### config.mk
export PLATFORM = ihp-sg13g2
export DESIGN_NAME = mem_arbiter
export DESIGN_NICKNAME = d
export VERILOG_FILES = /design/src/rtl/cache_pkg.sv /design/src/rtl/cpu_types_pkg.sv /design/src/rtl/mem_arbiter.sv
export SDC_FILE = /design/constraint.sdc
export NUM_CORES = 1
export LEC_CHECK = 0
export BUFFER_PORTS_ARGS = -buffer_cell sg13g2_buf_2
export CAP_MARGIN = 5
export CORE_MARGIN = 20
export CORE_UTILIZATION = 26
export CTS_CLUSTER_DIAMETER = 80
export DETAILED_ROUTE_END_ITERATION = 8
export HOLD_SLACK_MARGIN = 0.15
export MAX_ROUTING_LAYER = Metal4
export PLACE_DENSITY_LB_ADDON = 0.08
export SLEW_MARGIN = 20
export SYNTH_ARGS = -nofsm -noshare
export SYNTH_HDL_FRONTEND = slang
export SYNTH_SLANG_ARGS = --single-unit
### constraint.sdc
create_clock -name CLK -period 0.8 [get_ports CLK]
set_input_delay 0.12 -clock CLK [delete_from_list [all_inputs] [get_ports CLK]]
set_output_delay 0.12 -clock CLK [all_outputs]
set_load 0.03 [all_outputs]
### src/rtl/cache_pkg.sv
// ---------------------------------------------------------------------------
// cache_pkg
// Types local to the cache/memory side of the CPU. arb_state_t is the state
// of the instruction/data cache arbiter in front of the single RAM port.
// ---------------------------------------------------------------------------
package cache_pkg;

   typedef enum logic [1:0] {
      IDLE   = 2'd0,
      IGRANT = 2'd1,
      DGRANT = 2'd2
   } arb_state_t;

endpackage : cache_pkg

### src/rtl/cpu_types_pkg.sv
// ---------------------------------------------------------------------------
// cpu_types_pkg
// Shared CPU-side types: the 32-bit word and the RAM handshake state that the
// memory reports back to whoever currently drives the shared RAM port.
// ---------------------------------------------------------------------------
package cpu_types_pkg;

   typedef logic [31:0] word_t;

   // FREE: idle, BUSY: working, ACCESS: data/ack valid this cycle,
   // ERROR: transient failure, the requester keeps the request up and retries.
   typedef enum logic [1:0] {
      FREE   = 2'd0,
      BUSY   = 2'd1,
      ACCESS = 2'd2,
      ERROR  = 2'd3
   } ramstate_t;

endpackage : cpu_types_pkg

### src/rtl/mem_arbiter.sv
// ---------------------------------------------------------------------------
// mem_arbiter
// Arbitrates one shared RAM port between the icache (read only) and the
// dcache (read/write). The dcache has priority, except that after
// STARVE_LIMIT back-to-back dcache completions with the icache waiting, the
// icache is granted next. Every transaction is followed by one IDLE cycle.
//
// Parameters
//   STARVE_LIMIT : max consecutive dcache grants while iREN waits (>= 1)
//   CNT_W        : width of the optional performance counters (>= 1)
//
// Ports
//   CLK, nRST                       clock (rising edge), async active-low reset
//   iREN, iaddr / iwait, iload      icache request and response
//   dREN, dWEN, daddr, dstore       dcache request (dWEN wins over dREN)
//   dwait, dload                    dcache response
//   ramREN, ramWEN, ramaddr,
//   ramstore                        shared RAM request port
//   ramstate, ramload               RAM handshake state and read data
//   icnt, dcnt, stallcnt            performance counters, only present when
//                                   MEM_ARBITER_PERF_EN is defined
//
// Build option: `define MEM_ARBITER_PERF_EN adds the counter outputs.
// ---------------------------------------------------------------------------
module mem_arbiter
   import cpu_types_pkg::*;
   import cache_pkg::*;
#(
   parameter int unsigned STARVE_LIMIT = 4,
   parameter int unsigned CNT_W        = 32
) (
   input  logic      CLK,
   input  logic      nRST,
   // icache side
   input  logic      iREN,
   input  word_t     iaddr,
   output logic      iwait,
   output word_t     iload,
   // dcache side
   input  logic      dREN,
   input  logic      dWEN,
   input  word_t     daddr,
   input  word_t     dstore,
   output logic      dwait,
   output word_t     dload,
   // shared RAM port
   output logic      ramREN,
   output logic      ramWEN,
   output word_t     ramaddr,
   output word_t     ramstore,
   input  ramstate_t ramstate,
   input  word_t     ramload
`ifdef MEM_ARBITER_PERF_EN
   ,
   output logic [CNT_W-1:0] icnt,
   output logic [CNT_W-1:0] dcnt,
   output logic [CNT_W-1:0] stallcnt
`endif
);

   localparam int unsigned     SC_W   = $clog2(STARVE_LIMIT + 1);
   localparam logic [SC_W-1:0] SC_MAX = SC_W'(STARVE_LIMIT);

   // Elaboration-time guard on parameter values.
   if ((STARVE_LIMIT < 32'd1) || (CNT_W < 32'd1)) begin : g_param_check
      $error("mem_arbiter: STARVE_LIMIT and CNT_W must both be at least 1");
   end

   arb_state_t      state_q, state_d;
   logic [SC_W-1:0] starve_cnt_q, starve_cnt_d;

   logic d_req_s;
   logic starving_s;
   logic i_done_s;
   logic d_done_s;

   assign d_req_s    = dREN | dWEN;
   assign starving_s = iREN && (starve_cnt_q == SC_MAX);
   // A completion needs the requester still asserting its enable; a dropped
   // request that happens to meet an ACCESS is not counted.
   assign i_done_s   = (state_q == IGRANT) && iREN    && (ramstate == ACCESS);
   assign d_done_s   = (state_q == DGRANT) && d_req_s && (ramstate == ACCESS);

   // Next-state arbitration.
   always_comb begin
      state_d = state_q;
      case (state_q)
         IDLE: begin
            if (d_req_s && !starving_s) begin
               state_d = DGRANT;
            end else if (iREN) begin
               state_d = IGRANT;
            end else begin
               state_d = IDLE;
            end
         end
         // BUSY/ERROR hold the grant; ACCESS or a dropped request ends it.
         IGRANT: begin
            if (!iREN || (ramstate == ACCESS)) begin
               state_d = IDLE;
            end else begin
               state_d = IGRANT;
            end
         end
         DGRANT: begin
            if (!d_req_s || (ramstate == ACCESS)) begin
               state_d = IDLE;
            end else begin
               state_d = DGRANT;
            end
         end
         default: state_d = IDLE;
      endcase
   end

   // Starvation counter: counts dcache completions seen by a waiting icache.
   always_comb begin
      starve_cnt_d = starve_cnt_q;
      if (!iREN || i_done_s) begin
         starve_cnt_d = '0;
      end else if (d_done_s && (starve_cnt_q != SC_MAX)) begin
         starve_cnt_d = starve_cnt_q + SC_W'(1);
      end else begin
         starve_cnt_d = starve_cnt_q;
      end
   end

   // State and starvation counter registers.
   always_ff @(posedge CLK or negedge nRST) begin
      if (!nRST) begin
         state_q      <= IDLE;
         starve_cnt_q <= '0;
      end else begin
         state_q      <= state_d;
         starve_cnt_q <= starve_cnt_d;
      end
   end

   // RAM port decode from the registered grant state.
   always_comb begin
      ramREN   = 1'b0;
      ramWEN   = 1'b0;
      ramaddr  = '0;
      ramstore = '0;
      case (state_q)
         IGRANT: begin
            ramREN  = 1'b1;
            ramaddr = iaddr;
         end
         DGRANT: begin
            // A write+read request is issued as a write.
            ramWEN   = dWEN;
            ramREN   = dREN & ~dWEN;
            ramaddr  = daddr;
            ramstore = dstore;
         end
         default: begin
            ramREN   = 1'b0;
            ramWEN   = 1'b0;
            ramaddr  = '0;
            ramstore = '0;
         end
      endcase
   end

   assign iwait = !((state_q == IGRANT) && (ramstate == ACCESS));
   assign dwait = !((state_q == DGRANT) && (ramstate == ACCESS));
   assign iload = ramload;
   assign dload = ramload;

`ifdef MEM_ARBITER_PERF_EN
   logic [CNT_W-1:0] icnt_q, dcnt_q, stallcnt_q;
   logic             stall_s;

   // One stall count per cycle in which either requester is held off.
   assign stall_s = (iwait && iREN) || (dwait && d_req_s);

   // Performance counters; all wrap naturally at 2^CNT_W.
   always_ff @(posedge CLK or negedge nRST) begin
      if (!nRST) begin
         icnt_q     <= '0;
         dcnt_q     <= '0;
         stallcnt_q <= '0;
      end else begin
         if (i_done_s) begin
            icnt_q <= icnt_q + CNT_W'(1);
         end
         if (d_done_s) begin
            dcnt_q <= dcnt_q + CNT_W'(1);
         end
         if (stall_s) begin
            stallcnt_q <= stallcnt_q + CNT_W'(1);
         end
      end
   end

   assign icnt     = icnt_q;
   assign dcnt     = dcnt_q;
   assign stallcnt = stallcnt_q;
`endif

endmodule : mem_arbiter
==> flow_results.org, run 1 <==
** Outcome
- Result of the run :: finished, violations left
- The final reports fail on setup timing.

** Finish
- After the last flow step, the layout net total stands at 485.
- The area growth from synthesis to layout is 120%.
- In the final layout, the share of cells above drive strength 1 is 0.754.
- Antenna diode count :: 0
- Fill cells in the final layout number 415.
- Layout Cell Area excl Fill :: 0.00470 mm2

** Clock network
- Hold buffers post-CTS :: 0
- Clock tree sinks :: 5
- The root buffer cell chosen for the clock tree is buf_4.
- Clock tree from TritonCTS :: built
- Clock latency reported for the late side of the worst-skew pair :: 0.16 ns
- Max Buffers Root-to-Sink :: 2
- In this run, CTS created clock tree buffers numbering 3.
- CTS clock-pin slew for the worst setup and hold paths :: 0.03 ns
- Count of H-tree levels built during CTS :: 1

** Floorplanning
- Die width :: 131 um
- The floorplan has 23 rows.
- The total area inside the core boundary comes to roughly 0.0078 mm2.
- Die Span Y :: 131 um
- For this floorplan the total number of well-tap instances is 0.
- During I/O placement, the number of pins put on the boundary was 267.
- The floorplan step defined a die boundary enclosing 0.0171 mm2.
- Starting density of the core :: 0.273

** Setup path
- In this design, the stage delay of the slowest critical-path cell is 0.18 ns.
- The most numerous cell type found on the critical path is buf_2.
- Crit path to :: ramaddr[14]
- The worst register-to-register path ends at starve_cnt_q[1].
- The startpoint identified for the worst register-to-register timing path is state_q[1].
- Broken down by cell family, the worst path's largest delay share belongs to buffers and inverters.
- Worst setup path startpoint :: state_q[1]
- Critical-path cell list :: nor2b_2 > buf_4 > buf_2 > a22oi_1 > inv_2 > buf_2
- Maximum fanout along the worst path :: 4
- Worst Path Required :: slightly below 0.7 ns
- Cell with the biggest individual delay on the critical path :: dfrbpq_2
- STA classifies the critical path endpoint as a primary output.
- Critical Path AT :: 0.93 ns
- Stages on worst setup path :: 6
- Measured in cells, the most critical reg-to-reg path has a length of 6.
- Minimum setup slack among reg-to-reg paths :: -0.08 ns
- The number of buffers and inverters on the critical path is 4.
- Class of the most critical setup path :: reg -> out
- Worst setup SP type :: register

** Drt
- Detailed-routing iteration count for the pre-antenna-repair pass :: 4
- For this block, the via count after detailed routing is 1742.
- For this run, design rule violations remaining after detail routing come to 0.
- Total wire length after detailed routing :: 10.1 mm
- Wire length per cell after detailed routing :: 28.9 um
- Post-DRT Antenna Nets :: 0
- Initial detailed-routing violation count :: about 70
- Via density per instance :: ~5.0

** STA
- Final number of hold-violating endpoints :: 0
- Max Freq :: 951 MHz
- Headroom to the max-slew limit came out at 0.940.
- Worst setup slack after layout :: -0.252 ns
- The smallest clock period supported by the final layout is computed as 1.05 ns.
- Number of endpoints failing setup at the final stage :: 71
- The final count of pins violating max slew was 0.
- Clock skew on the completed layout was measured at 0.00136 ns.
- Of the available clock period, the critical path in the final layout requires 1.31.
- At the pin with the least slew margin, the transition time is 0.150 ns.
- Pins over their fanout limit :: 0
- RSZ-0062 raised after global routing :: true
- Worst hold slack :: between 0.15 and 0.2 ns

** Synth
- Post-Syn Instances :: 219
- The share of the Yosys chip area taken by registers is 0.114.
- Compound-gate portion of the synthesized area :: 0.203
- Synthesis instantiated 21 different standard cells from the library.
- After synthesis the cells add up to 0.00214 mm2.
- The synthesized design contains 5 register bits.
- Post-Synthesis Net Count :: roughly 350
- Mean instance size in the synthesized netlist :: 9.78 um2
- Xor and xnor fraction of the mapped netlist area :: 0
- Of the total synthesized cell area, the portion taken by AND, OR, NAND and NOR gates is 0.255.
- Ys Warns :: 1
- Portion of netlist area occupied by mux cells :: 0.0254
- Largest family of logic cells by synthesized area :: buffers and inverters

** Power
- Sum of internal, switching and leakage power :: 2300 uW
- For this design the static power due to leakage is between 0.2 and 0.3 uW.
- Across the VDD grid, the largest voltage drop is 0.00414 V.
- Dividing total power by cell area gives a power density of 489 mW/mm2.

** GRT
- After global routing the overflow that remains totals 0.
- Via count of the first global-routing pass :: 1906
- The number of antenna violations at the first check in global routing came to 0.
- Across every metal layer, demand over resource in global routing totals 0.109.
- Largest net degree at the start of global routing :: 9
- First-pass GRT wire length :: 14.6 mm

** Placed design
- Once placement finished, the instance area stood at 0.00354 mm2.
- The count of buffers added on input and output ports is 170.
- Placer's final routability congestion estimate :: 0.809
- Dpl hpwl :: just over 8 mm

** Flow run
- Across the run, the number of max-cap violations was 0.

** Worst hold path
- Type of the worst min-delay path :: in -> async
==> cell usage in the layout (no fill, tap or decap), types with 3 or more instances in the layout <==
master and n:
and2_1 5, nand2_1 4, inv_2 28, buf_8 69
dfrbpq_1 3, buf_1 10, and2_2 29, buf_4 12
mux2_1 3, a21oi_1 5, nand2b_1 6, inv_1 8
buf_16 5, buf_2 111, a22oi_1 32
==> layout make-up <==
cell class / count / area [um2] / area share
Inverter: 35 / 241 / 0.0513
Sequential cell: 5 / 249 / 0.0528
Timing Repair Buffer: 204 / 3060 / 0.651
Clock buffer: 3 / 43.5 / 0.00926
Clock inverter: 1 / 5.44 / 0.00116
Multi-Input combinational cell: 101 / 1100 / 0.234
==> worst min path at each step <==
stage               cells past startpoint               to        start  slack, ns
finish                                  1  starve_cnt_q[1]         nRST       0.18
global placement                        0        dload[16]  ramload[16]       0.24
floorplan                               2       state_q[0]         iREN       0.21
global route                            1  starve_cnt_q[1]         nRST       0.19
CTS                                     3       state_q[0]         iREN       0.17
detailed placement                      0        dload[16]  ramload[16]       0.24
==> timing repair <==
| action | in CTS | in global routing |
|---|---|---|
| setup buffers | 5 | 1 |
| pin swaps | 18 | 13 |
| endpoints found under the setup margin | 71 | 71 |
| gates resized for setup | 136 | 4 |
==> sequential cells by signal (all words and copies together), names as in the netlist <==
name / cells
starve_cnt_q: 3
state_q: 2
==> Yosys cell counts, drive strengths merged <==
cell	n	area [um2]
dfrbpq	5	245
nand4	1	10.9
inv	35	191
nor2b	4	39.9
mux2	3	54.4
a21o	1	12.7
nand2b	6	54.4
nor3	1	9.07
nor4	4	65.3
nand2	6	43.5
nor2	2	14.5
buf	78	670
a22oi	32	347
and2	34	308
a21oi	5	45.4
a221oi	2	29.0
==> per-layer routing <==
layer	vias to the layer above	track usage	wire (um)
Metal2	817	0.168	4720
Metal5	-	-	0
Metal4	0	0.00247	78
Metal3	25	0.144	5290
Metal1	900	-	-
==> cell families after synthesis <==
family	after synthesis
buffers and inverters	113
DFF	5
and+or+nand+nor	58
AOI/OAI and AO/OA	40
muxes	3
==> report_power, final <==
part | internal (uW) | switching, uW
Sequential | 352 | 4.59
Combinational | 1010 | 726
Clock | 140 | 69.0
==> metrics by stage <==
| stage | std cells | setup slack (ns) | util | TNS [ns] |
|---|---|---|---|---|
| floorplan | 219 | -0.00222 | - | -0.00222 |
| global placement | 338 | -0.118 | 0.451 | -5.44 |
| detailed placement | 339 | -0.259 | 0.452 | -8.16 |
| CTS | 348 | -0.267 | 0.594 | -15.01 |
| global route | 349 | -0.326 | 0.600 | -18.15 |
| finish | 349 | -0.252 | 0.600 | -14.01 |
(Power assumes the default switching activity.)
==> inputs of run 2 (changes only) <==
- CORE_ASPECT_RATIO: not set -> 1.25
==> flow_results.org, run 2 (synthesized netlist as in run 1, its figures left out) <==
** Clock network
- Clock tree sinks :: 5
- After clock tree synthesis, the clock-pin slew on the worst setup and hold paths is 0.03 ns.
- Counting along the longest clock path gives a buffer depth of 2.
- CTS built an H-tree with a depth of 1.
- Clock latency reported for the late side of the worst-skew pair :: 0.16 ns
- TritonCTS buffer count :: 3
- Master cell of the clock root buffer :: buf_4
- Clock tree from TritonCTS :: built

** Setup path
- STA classifies the critical path endpoint as a primary output.
- Critical-path cell list :: buf_2 > nor2b_2 > buf_8 > buf_8 > a22oi_1 > inv_2 > buf_4
- At the worst endpoint, the required time is 0.68 ns.
- For this run, the slowest stage of the critical path takes approximately 0.19 ns.
- Cell with the biggest individual delay on the critical path :: dfrbpq_2
- The critical path is of the reg -> out type.
- Among the stages of the critical path, the cell type that occurs most often is buf_8.
- The worst setup path is launched from a register.
- The setup check on the worst reg-to-reg path leaves a slack of -0.08 ns.
- Number of cells traversed by the worst register-to-register path :: 6
- Maximum fanout along the worst path :: 6
- STA puts the critical path data arrival time at 0.97 ns.

** Power
- The completed layout was analyzed and its total power is approximately 2200 uW.
- IR analysis of the VDD net gives a maximum drop of 0.00466 V.
- Leakage :: roughly 0.27 uW
- Power spread over the standard cell area amounts to 486 mW/mm2.

** STA
- Number of endpoints failing setup at the final stage :: 71
- Share of the clock period used by the worst path after layout :: 1.36
- For the final routed database, the setup TNS stands at -16.78 ns.
- The max-fanout violation count is 0.
- Max-slew violation count :: 0
- The routed design could run at a clock period as short as 1.09 ns.
- Derived from the worst setup path, the maximum achievable clock frequency is 918 MHz.
- In the post-route analysis, the smallest setup slack over all paths is -0.289 ns.
- On the final layout, the worst clock skew is just under 0.004 ns.
- Worst slew margin relative to its limit :: 0.911
- Worst-margin pin slew :: 0.224 ns
- The number of hold-slack violations in the final timing report came to 0.
- On the final layout, the worst hold slack is 0.176 ns.
- Setup repair after global routing could not meet its margin everywhere.

** Finish
- In the final layout, the registers with the most flip-flops are starve_cnt_q x3, state_q x2.
- Share of final-layout standard cells stronger than drive strength 1 :: 0.766
- Leading cell type in the layout, fill and taps excluded :: buf_2
- Number of flip-flops under the largest register name :: 3
- Antenna diode count :: 0
- Syn-to-layout area delta :: 116%
- Register bank with the most flops :: starve_cnt_q
- Final net count :: 486
- In the layout the commonest cells are buf_2 (108), buf_8 (64), a22oi_1 (32).

** Floorplanning
- Cell row count :: 26
- Die width :: approximately 120 um
- Starting density of the core :: 0.270
- The floorplan step defined a die boundary enclosing between 0.015 and 0.02 mm2.
- During I/O placement, the number of pins put on the boundary was between 200 and 300.
- The floorplan step set the die height to 141 um.
- The core region is 0.00793 mm2.
- Across the placement rows, the number of tap cells is 0.

** GRT
- Largest net degree at the start of global routing :: 9
- Gr usage total :: 0.106
- Initial antenna violation count :: 0
- Via count of the first global-routing pass :: 1666
- For this run the aggregate overflow at the end of global routing stands at 0.
- The first global-routing pass estimated 13.7 mm of wire.

** Placed design
- Port buffering added 170 buffers.
- Dpl hpwl :: 8.76 mm
- Placer's final routability congestion estimate :: roughly 0.8

** Drt
- Detailed routing inserted a total of between 1500 and 2000 vias.
- Initial detailed-routing violation count :: around 80
- Dividing the detail-routed wire length by the instance count gives 30.2 um.
- After detailed routing, the number of remaining DRC violations is 0.
- The detail route stage leaves a number of antenna-violating nets equal to 0.
- After detailed routing, the total wire length is 10.6 mm.
- The first detailed-routing pass ran for 4 iterations.
- Via density per instance :: ~5

** Outcome
- The flow ran to the end, but the final reports show violations.
- The checks that failed: setup timing.

** Flow run
- Count of maximum capacitance violations :: 0

** Worst hold path
- Type of the worst min-delay path :: in -> async
## run 2: changes by cell type in the layout (fill, tap and decap cells not counted)
cell | previous run | this run
buf_1 | 10 | 7
buf_4 | 12 | 27
buf_2 | 111 | 108
buf_8 | 69 | 64
buf_16 | 5 | 2
nand2b_2 | 0 | 1
nand2b_1 | 6 | 5
## run 2: metal layers
metal   global-route usage  share of wire  wire length [um]  up-vias
Metal5                   -              0                 0        -
Metal4             0.00499          0.031               324        0
Metal3               0.115           0.43              4500       54
Metal2               0.195           0.54              5740      795
Metal1                   -              -                 -      908
## run 2: power by group
group	internal, uW	switching (uW)	total, uW
registers	352	4.86	357
logic	958	718	1680
clock network	140	74.1	215
total	1450	797	2250
## run 2: cell type report
class / count / area [um2]
multi-input combinational: 101 / 1110
fill: 437 / 3300
sequential: 5 / 249
timing repair buffer: 205 / 2980
clock buffer: 3 / 43.5
inverter: 35 / 241
clock inverter: 1 / 5.44
## run 2: timing repair
item | CTS | global route
gates resized for setup | 104 | 42
setup buffers | 5 | 2
setup endpoints to repair | 71 | 71
pin swaps | 9 | 14
hold endpoints to repair | 0 | 0
hold buffers | 0 | 0
## run 2: per-stage QoR
step                setup slack (ns)  cell area (um2)  std cells  utilization
floorplan                   -0.00222             2260        219            -
global placement              -0.167             3470        340        0.438
detailed placement            -0.181             3470        340        0.438
CTS                           -0.269             4250        348        0.536
global route                  -0.329             4620        350        0.584
finish                        -0.289             4620        350        0.584
## run 2: path summary, 6_finish.rpt
path                                         to             from
worst max-delay path                ramaddr[30]       state_q[1]
worst min-delay path                 state_q[0]             nRST
worst max register to register  starve_cnt_q[0]       state_q[1]
worst min register to register       state_q[0]  starve_cnt_q[2]
max in group asynchronous       starve_cnt_q[2]             nRST
min in group CLK                     state_q[0]             iREN
## run 2: worst max-delay path: cells and delay by family (launching register included)
family                 cells  cell delay [ns]
AOI/OAI and AO/OA          1             0.09
buffers and inverters      5             0.44
DFF                        1             0.19
and+or+nand+nor            1             0.10
==> inputs of run 3 (changes only) <==
- ABC_AREA: not set -> 1
- GPL_ROUTABILITY_DRIVEN: not set -> 0
- SKIP_CTS_REPAIR_TIMING: not set -> 1
==> flow_results.org, run 3 <==
** Synth
- Compound-gate portion of the synthesized area :: 0.160
- Of the total synthesized cell area, the portion taken by AND, OR, NAND and NOR gates is 0.351.
- By area the synthesized netlist is led by buf_1 (22%), nand2_1 (15%), o21ai_1 (14%).
- In this run, distinct cell masters in the synthesized netlist total 20.
- Ranking of synthesized cells by instance count :: buf_1 (66), nand2_1 (45), inv_1 (39), o21ai_1 (34), nor2b_1 (32)
- The portion of synthesized area spent on multiplexers is 0.
- Mean instance size in the synthesized netlist :: around 8.7 um2
- Of the total synthesized cell area, the portion taken by XOR and XNOR cells is 0.00658.
- Cell with the most instances after synthesis :: buf_1
- Top-area cell type share of the netlist area :: 0.217
- After synthesis the netlist holds a flip-flop and latch count of 5.
- Ys Warns :: 1
- Synthesis produced a netlist with a net count of 388.
- Commonest register cell after synthesis :: dfrbpq_1
- Of the synthesized area, sequential elements account for 0.111.
- The cell count after synthesis came out at 253.
- Summed over all instances, the cell type with the most area after synthesis is buf_1.
- Summing every instance area after synthesis gives ~0.0022 mm2.
- Largest family of logic cells by synthesized area :: buffers and inverters

** Setup path
- The critical path crosses 6 cells after its start point.
- Crit path max-delay family :: buffers and inverters
- At the worst endpoint, the arrival time is 0.89 ns.
- Critical-path cell list :: inv_2 > nand2_2 > buf_4 > buf_8 > o21ai_1 > buf_2
- Sum of buffers and inverters on the critical path :: 4
- Class of the most critical setup path :: reg -> out
- For this run, the slowest stage of the critical path takes 0.18 ns.
- Along the worst path, the maximum fanout reaches 8.
- Worst setup SP type :: register
- STA classifies the critical path endpoint as a primary output.
- Number of cells traversed by the worst register-to-register path :: 9
- Among all stages on the critical path, the largest delay is contributed by dfrbpq_1.
- Worst Path Required :: 0.68 ns

** Floorplanning
- Cell row count :: 26
- Core Footprint :: 0.00807 mm2
- Number of well taps :: 0
- The die is about 120 um wide.
- Pin placement for this block handled 267 I/O pins.
- DIE AREA :: 0.0175 mm2
- From bottom edge to top edge, the die measures 143 um.
- The initial utilization of the core area, before any placement, comes to 0.273.

** Power
- Power comes to 2680 uW.
- Net switching share of the total power :: 0.454
- Across the VDD grid, the largest voltage drop is 0.00661 V.
- Sequential share of power :: 0.141
- Pwr per Cell Area :: ~680 mW/mm2
- The analysis attributes to net switching a power of 1220 uW.
- Of the total power, combinational logic draws 0.783.
- Leakage :: 0.288 uW
- Internal power summed over all cells :: between 1000 and 1500 uW
- Of the total power, the clock network draws 0.076.

** GRT
- Busiest layer in global routing :: Metal2
- The via count of the first global-routing pass was 1711.
- Entering global routing, the biggest net connects 9 pins.
- The first global-routing pass estimated 12.4 mm of wire.
- Metal3 global-route usage :: 0.107
- Aggregate global routing overflow :: 0
- For this run, global-route usage on Metal4 was measured as 0.00136.
- In the global route stage, overall resource usage came out at 0.0935.
- Initial antenna violation count :: 0
- Metal2 track demand over resource :: 0.169

** STA
- Worst setup slack after layout :: -0.215 ns
- The max-fanout violation count is 0.
- Setup Skew :: 0.000182 ns
- At the pin with the least slew margin, the transition time is 0.202 ns.
- Of the available clock period, the critical path in the final layout requires 1.27.
- Max-slew violation count :: 0
- The number of hold-slack violations in the final timing report is 0.
- Max Freq :: 985 MHz
- Setup violations remaining at the end of the flow were counted as 72.
- Subtracting the final worst setup slack from the clock period gives 1.01 ns.
- RSZ-0062 raised after global routing :: true
- The worst pin sits at a relative slew slack of 0.919.

** Finish
- Largest regs :: starve_cnt_q x3, state_q x2
- In the final layout, the share of cells above drive strength 1 is 0.596.
- From synthesis to final layout, the design area changed by 78.7%.
- After the last flow step, the layout net total stands at 522.
- Final core area utilization :: 0.488
- After filler insertion, the fill cell instance count of the layout stands at 533.
- Register bank with the most flops :: starve_cnt_q
- The number of antenna diodes in the final layout is 0.
- Number of flip-flops under the largest register name :: 3
- Leading cell type in the layout, fill and taps excluded :: buf_2
- Leading cell types in the layout, fill and taps excluded :: buf_2 (160), inv_1 (39), nand2_1 (35)

** Clock network
- TritonCTS buffer count :: 3
- Max Buffers Root-to-Sink :: 2
- Master cell of the clock root buffer :: buf_4
- Clock tree sinks :: 5
- CTS clock-pin slew for the worst setup and hold paths :: 0.03 ns
- TritonCTS built the clock tree.
- For the worst-skew pair, the clock arrives at the later sink with an insertion delay of 0.15 ns.
- Count of H-tree levels built during CTS :: 1

** Drt
- After detailed routing, the number of remaining DRC violations is 0.
- Via density per instance :: around 4.5
- The routed design has 9.46 mm of wire.
- Detailed-routing iteration count for the pre-antenna-repair pass :: 3
- Via count :: 1732
- Initial detailed-routing violation count :: 44
- Dividing the detail-routed wire length by the instance count gives between 20 and 25 um.
- Post-DRT Antenna Nets :: 0

** Placed design
- Dpl hpwl :: 8.44 mm
- Pre-CTS setup slack :: -0.0534 ns
- The count of buffers added on input and output ports is 170.

** Flow run
- Count of maximum capacitance violations :: 0

** Worst hold path
- Hold path cells :: 3
- The min-delay analysis places its worst path in the category in -> reg.

** Outcome
- Failing checks :: setup timing
- The flow ran to the end, but the final reports show violations.
==> run 3: changes by cell type after synthesis, moves of 4 or more <==
cell | previous run | this run
nand2b_1 | 6 | 0
and2_1 | 34 | 0
o21ai_1 | 0 | 34
a22oi_1 | 32 | 1
inv_1 | 35 | 39
nor2b_1 | 3 | 32
buf_2 | 8 | 4
nor2_1 | 2 | 9
nand2_1 | 6 | 45
nand3_1 | 0 | 4
==> run 3: worst paths after layout <==
check | start | endpoint | slack, ns
min in group asynchronous | nRST | state_q[1] | 0.17
setup / recovery | state_q[0] | ramaddr[8] | -0.21
hold / removal | iREN | state_q[0] | 0.16
hold reg to reg | starve_cnt_q[1] | starve_cnt_q[1] | 0.32
max in group asynchronous | nRST | starve_cnt_q[1] | 0.61
setup reg to reg | state_q[0] | starve_cnt_q[2] | -0.13
==> run 3: logic make-up (layout without fill, tap and decap cells) <==
kind of cell,after synthesis,after routing
XOR/XNOR,1,1
buffers and inverters,114,247
flip-flops,5,5
AO/OA/AOI/OAI,38,38
AND/OR/NAND/NOR,95,95
==> run 3: final cells by class <==
| class | count | area, um2 | share of cell area |
|---|---|---|---|
| clock buffer | 3 | 43.5 | 0.0111 |
| clock inverter | 1 | 5.44 | 0.00138 |
| inverter | 40 | 225 | 0.0571 |
| multi-input combinational | 134 | 1240 | 0.315 |
| sequential | 5 | 247 | 0.0626 |
| timing repair buffer | 203 | 2180 | 0.553 |
==> run 3: power by group through the flow <==
stage | Sequential (uW) | Clock (uW) | Combinational, uW
after floorplan | 377 | 0 | 1280
after global placement | 378 | 0 | 1840
after detailed placement | 379 | 0 | 1840
after CTS | 376 | 208 | 1850
after global routing | 380 | 214 | 2210
final | 379 | 203 | 2100
==> run 3: per-layer routing <==
layer   part of all wire  routed length, um
Metal2              0.56               5270
Metal3              0.44               4190
Metal4            0.0013                 12
Metal5                 0                  0
==> run 3: through the flow <==
step / hold slack (ns) / std cells / setup TNS (ns) / instance area [um2]
after floorplan: 0.217 / 253 / -2.86 / 2290
after global placement: 0.240 / 377 / -1.20 / 3540
after detailed placement: 0.240 / 377 / -1.93 / 3540
after CTS: 0.146 / 381 / -13.79 / 3590
after global routing: 0.167 / 386 / -17.48 / 3940
final: 0.155 / 386 / -13.02 / 3940
==> run 3: tightest hold or removal path, cell delays in order <==
cell and delay, ns:
buf_2 0.07, inv_1 0.06, a21oi_2 0.03
